===== src/rtl/hazard_ctl.sv =====
// Pipeline hazard/stall sequencer: reset drain, load-use bubble, redirect flush,
// memory freeze, plus saturating stall/flush performance counters.
module hazard_ctl #(
    parameter int RESET_FLUSH = 2,
    parameter int CNT_W       = 32
) (
    input  logic             clk,
    input  logic             rst,
    input  logic [4:0]       id_rs1,
    input  logic [4:0]       id_rs2,
    input  logic             id_uses_rs1,
    input  logic             id_uses_rs2,
    input  logic [4:0]       ex_rd,
    input  logic             ex_regwen,
    input  logic             ex_is_load,
    input  logic             ex_pc_sel,
    input  logic             mem_req,
    input  logic             mem_ready,
    output logic             pc_stall,
    output logic             if_id_stall,
    output logic             if_id_flush,
    output logic             id_ex_stall,
    output logic             id_ex_flush,
    output logic             ex_mem_stall,
    output logic [CNT_W-1:0] stall_cycles,
    output logic [CNT_W-1:0] flush_events
);

    localparam logic [1:0] S_INIT = 2'd0;
    localparam logic [1:0] S_RUN  = 2'd1;
    localparam logic [1:0] S_LU   = 2'd2;
    localparam logic [1:0] S_MW   = 2'd3;

    localparam int DW = (RESET_FLUSH > 1) ? $clog2(RESET_FLUSH) : 1;
    localparam logic [DW-1:0] DRAIN_INIT = DW'(RESET_FLUSH - 1);

    logic [1:0]       state, state_nxt;
    logic [DW-1:0]    drain;
    logic [CNT_W-1:0] stall_cnt, flush_cnt;
    logic             memstall, loaduse, redirect;

    assign memstall = (((state == S_RUN) || (state == S_LU)) && mem_req && !mem_ready)
                    || ((state == S_MW) && !mem_ready);

    // The bubble cycle masks the hazard so a held EX load cannot stall twice in a row.
    assign loaduse = ex_is_load && ex_regwen && (ex_rd != 5'd0) && (state != S_LU)
                  && ((id_uses_rs1 && (id_rs1 == ex_rd)) || (id_uses_rs2 && (id_rs2 == ex_rd)));

    always_comb begin
        pc_stall     = 1'b0;
        if_id_stall  = 1'b0;
        if_id_flush  = 1'b0;
        id_ex_stall  = 1'b0;
        id_ex_flush  = 1'b0;
        ex_mem_stall = 1'b0;
        redirect     = 1'b0;
        state_nxt    = S_RUN;
        if (rst || (state == S_INIT)) begin
            pc_stall    = 1'b1;
            if_id_flush = 1'b1;
            id_ex_flush = 1'b1;
            state_nxt   = (drain == '0) ? S_RUN : S_INIT;
        end else if (memstall) begin
            pc_stall     = 1'b1;
            if_id_stall  = 1'b1;
            id_ex_stall  = 1'b1;
            ex_mem_stall = 1'b1;
            state_nxt    = S_MW;
        end else if (ex_pc_sel) begin
            if_id_flush = 1'b1;
            id_ex_flush = 1'b1;
            redirect    = 1'b1;
            state_nxt   = S_RUN;
        end else if (loaduse) begin
            pc_stall    = 1'b1;
            if_id_stall = 1'b1;
            id_ex_flush = 1'b1;
            state_nxt   = S_LU;
        end
    end

    always_ff @(posedge clk) begin
        if (rst) begin
            state     <= S_INIT;
            drain     <= DRAIN_INIT;
            stall_cnt <= '0;
            flush_cnt <= '0;
        end else begin
            state <= state_nxt;
            if ((state == S_INIT) && (drain != '0))
                drain <= drain - DW'(1);
            if (pc_stall && (stall_cnt != '1))
                stall_cnt <= stall_cnt + CNT_W'(1);
            if (redirect && (flush_cnt != '1))
                flush_cnt <= flush_cnt + CNT_W'(1);
        end
    end

    // Counters read as zero for the whole reset window, not just after the first edge.
    assign stall_cycles = rst ? '0 : stall_cnt;
    assign flush_events = rst ? '0 : flush_cnt;

endmodule


===== config.mk =====
export PLATFORM = asap7
export DESIGN_NAME = hazard_ctl
export DESIGN_NICKNAME = d
export VERILOG_FILES = /design/src/rtl/hazard_ctl.sv
export SDC_FILE = /design/constraint.sdc
export NUM_CORES = 1
export LEC_CHECK = 0
export ABC_AREA = 0
export BUFFER_PORTS_ARGS = -buffer_cell BUFx2_ASAP7_75t_R
export CAP_MARGIN = 20
export CORE_MARGIN = 1
export CORE_UTILIZATION = 51
export CORNER = BC
export CTS_CLUSTER_DIAMETER = 10
export DETAILED_ROUTE_END_ITERATION = 8
export GPL_ROUTABILITY_DRIVEN = 0
export HOLD_SLACK_MARGIN = 3.0
export PLACE_DENSITY = 0.74
export SYNTH_ARGS = -nofsm -noshare
export SYNTH_HDL_FRONTEND = slang
export SYNTH_SLANG_ARGS = --single-unit

===== constraint.sdc =====
# times in ps, capacitances in fF
create_clock -name clk -period 329 [get_ports clk]
set_input_delay 16.45 -clock clk [delete_from_list [all_inputs] [get_ports clk]]
set_output_delay 16.45 -clock clk [all_outputs]
set_load 0.5 [all_outputs]

Word level (Yosys, flattened, before mapping)
Index checks and enable logic that the tools add are counted.
{"block": "op_classes", "addsub": 3, "eq_ne": 8, "n_mux": 21, "reduce_logical": 19}
{"op": "$add 32x1->32 const B", "n": 2}
{"op": "$mux 32", "n": 2}
{"op": "$ne 32x32->1 const B", "n": 2}
{"op": "$mux 1", "n": 15}
{"op": "$logic_and 1x1->1", "n": 12}
{"op": "$eq 5x5->1", "n": 2}
{"op": "$mux 2", "n": 4}
{"op": "$reduce_bool 5->1", "n": 1}
{"op": "$eq 2x2->1 const B", "n": 2}
{"op": "$logic_or 1x1->1", "n": 4}
{"op": "$eq 2x1->1 const B", "n": 1}
{"op": "$logic_not 2->1", "n": 1}
{"op": "$ne 2x2->1 const B", "n": 1}
{"op": "$logic_not 1->1", "n": 1}
{"op": "$sub 1x1->1 const B", "n": 1}
{"block": "word_totals", "regBits": 67}

Longest topological paths before layout
{"block": "depth", "ltp_word": 9, "mapped_depth": 8, "mapped_depth_nobuf": 7}

Least setup slack after synthesis
Ideal clock, no wire load.
{"block": "synth_path", "kind": "reg-to-reg", "startpoint": "register flush_cnt[0]", "endpoint": "register flush_cnt[31]", "setup_time_ps": 14.2, "arrival_ps": 247.1, "required_time_ps": 314.8, "path_slack_ps": 67.7, "stages_incl_launch_ff": 8, "cell_sequence": "DFFHQNx1 -> OR4x1 -> OR5x1 -> BUFx3 -> OR4x2 -> OR3x2 -> OR5x1 -> OAI21x1"}
{"block": "synth_via", "elab_chain_cells": 2}
{"item": "start, declared", "line_no": "39", "text": "logic [CNT_W-1:0] stall_cnt, flush_cnt;"}
{"item": "start signal, assigned", "line_no": "95", "text": "flush_cnt <= flush_cnt + CNT_W'(1);"}
{"item": "parallel branches: the longest is 2 deep, another holds $add 32x1->32"}
Several ways; the timed one is not identified.
A chain may end at the register's enable or synchronous reset.

Worst setup path in the final report
Ends and elaborated chain as after synthesis.

==> flow_metrics.py <==
metrics = {
    "critical_path": {
        "path_class": "register to register",
        "reg2regPathDepth": 6,
        "rr_startpoint": "flush_cnt[0]",
        "cp_data_arrival_time_ps": 313,
        "startpoint_type": "register",
        "r2r_slack_ps": 49,
        "cp_max_fo": 8,
        "cp.required_ps": 362,
        "timing.rr.end": "flush_cnt[31]",
        "end_kind": "register",
    },
    "sta": {
        "rsz0062_at_grt": "false",
        "tightestPinTransition_ps": 152,
        "hold_viol_final": 0,
        "fmax_ghz": 3.57,
        "whs_ps": 4.69,
        "setup_tns_ps": 0,
        "final-setup-viol-count": 0,
        "slew_headroom_pct": 52.6,
        "min_period_ps": 280,
        "finalClockSkew_ps": 4.04,
        "fin_crit_sh_pct": 85.1,
        "drv_slew": 0,
    },
    "synth": {
        "ys_seq_area_share_pct": 34.0,
        "netlist_instances": 458,
        "synth.avg_cell_area_um2": 0.126,
        "synth-seq-cells": 67,
        "synth_top_area_share_pct": 34.0,
        "synth_area_um2": 57.5,
        "synth_top_area_cell": "DFFHQNx1",
        "synth.area.top_cells": "DFFHQNx1, NOR2x1, OR4x1",
        "synth-warning-count": 1,
        "syn_nets": 482,
        "ys_types": 31,
    },
    "grt": {
        "grt-ovfl-total": 0,
        "track_usage_pct": 8.39,
        "grt_pass1_wl_mm": 1.82,
        "grt_pass1_vias": 4228,
        "grt_max_degree": 87,
    },
    "placement": {
        "io_buffers": 93,
        "place_hpwl_um": 818,
        "place_inst": 606,
        "placed_area_um2": 65.0,
    },
    "pwr": {
        "total_leakage_power_nw": 39.4,
        "p_per_area_nw_per_um2": 8440,
        "power.internal_uw": 414,
        "p_sw_uw": 147,
        "pwr-share-seq_pct": 55.5,
        "ir_drop_mv": 2.81,
        "combPwrFrac_pct": 9.4,
        "pwr-share-clk_pct": 35.1,
        "netSwitchingFraction_pct": 26.1,
    },
    "worst_hold_path": {
        "min_to": "state[0]",
        "hold_start": "rst",
        "hold_path_depth": 4,
        "holdCritPathClass": "input pin to register",
    },
    "die": {
        "start_util_pct": 51.6,
        "die_h_um": 12.6,
        "die_area_um2": 159,
        "io-pin-count": 94,
        "rows": 39,
        "core_area_um2": 111,
        "die_w_um": 12.6,
    },
    "clock_tree": {
        "htreeDepth": 3,
        "cts_tree": "done",
        "cts_setup_buffers": 0,
        "cts_hold_buffers": 0,
        "clock-sinks": 67,
        "clock_latency_ps": 46,
        "clockRootBuffer": "BUFx2",
        "clk_pin_slew_worst_paths_ps": 24,
        "cts_buffers": 9,
        "cts_resized": 0,
        "clockBufferDepth": 2,
    },
    "finish": {
        "register_area_um2": 19.5,
        "fin_nets": 563,
        "finish.utilization_pct": 59.6,
        "syn2layout_area_growth_pct": 15.5,
        "layout-drive-gt1-share_pct": 32.4,
        "fin_area_um2": 66.4,
        "stdcell_count": 622,
        "multi_input_area_um2": 34.7,
        "num-fill-cells": 578,
        "diodes": 0,
    },
    "routing": {
        "post_drt_wl_per_cell_um": 1.78,
        "vias": 4324,
        "drc_errors": 0,
        "firstDrtPassIters": 3,
        "drt_wl_total_mm": 1.11,
        "ant_nets": 0,
        "vias_per_cell": 6.95,
        "dr.first_iter.drc_count": 91,
    },
    "run_status": {
        "status": "completed",
    },
    "job": {
        "cap_violations": 0,
    },
}
-- sequential cells by signal, indices dropped and copies added (netlist names) --
name and flops:
state 2, drain 1, flush_cnt 32, stall_cnt 32
-- synthesized netlist by cell type, drive strengths merged --
library cell and n:
INV 22, AOI21 11, AOI211 8, XOR2 3, NOR3 4, AO21 15
AOI221 2, OR3 30, OR2 13, NOR2 77, OA31 1, OA21 9
AND4 5, DFFHQN 67, AND2 10, NAND2 27, BUF 30, OR4 40
AND3 27, AO32 1, OA211 9, XNOR2 12, OAI21 20, OR5 13
AO31 1, AND5 1
-- worst max-delay path: stages, from the launching register on --
cell and delay (ps):
DFFHQNx1 53, OR4x1 37, OR5x1 52, OR4x2 46
OR3x2 33, OR5x1 37, OAI21x1 7
-- layout by cell type, fill, tap and decap left out, types with 10 or more instances in the layout --
master      n
NAND2x1    27
BUFx2     102
OR4x1      39
OR2x2      13
AND3x1     27
NOR2x1     77
AO21x1     15
OAI21x1    20
OR3x1      29
AND2x2     10
XNOR2x2    12
DFFHQNx1   67
AOI21x1    11
INVx1      22
OR5x1      13
-- through the flow --
stage | worst slack, ps | power [mW]
2_1_floorplan | 67.7 | 0.366
3_3_place_gp | 60.2 | 0.376
3_5_place_dp | 57.1 | 0.377
4_1_cts | 50.2 | 0.562
5_1_grt | 44.9 | 0.575
6_report | 49.0 | 0.561
-- kinds of logic after synthesis --
family | Yosys count | share of synthesized area, %
buf+inv | 52 | 5.75
flops | 67 | 34.0
simple gates | 247 | 40.0
xor+xnor | 15 | 4.18
compound gates | 77 | 16.1
-- cell type report --
type	count	area share [%]
multi-input combinational	339	52.2
sequential	67	29.4
timing repair buffer	100	11.3
tap	78	3.42
clock buffer	13	1.87
inverter	22	1.45
clock inverter	3	0.329
-- power groups by stage --
stage	registers, mW	clock network, mW	logic [mW]
after CTS	0.312	0.198	0.0527
final	0.311	0.197	0.0524
after global routing	0.312	0.208	0.0547
after detailed placement	0.324	0	0.0526
after floorplan	0.324	0	0.0426
after global placement	0.324	0	0.0521
-- how the worst max path moves through the flow --
stage / start / endpoint / depth (start not counted)
after floorplan: flush_cnt[0] / flush_cnt[31] / 7
after global placement: flush_cnt[0] / flush_cnt[31] / 6
after detailed placement: flush_cnt[0] / flush_cnt[31] / 6
after CTS: flush_cnt[0] / flush_cnt[31] / 6
after global routing: flush_cnt[2] / flush_cnt[31] / 6
final: flush_cnt[0] / flush_cnt[31] / 6
-- routing by layer --
metal	wire [µm]	global-route usage [%]
M5	31	2.55
M4	101	3.68
M6	0	0
M2	426	17.8
M3	548	16.9
M7	0	0
Note: power is estimated with default switching activity, not from simulation.
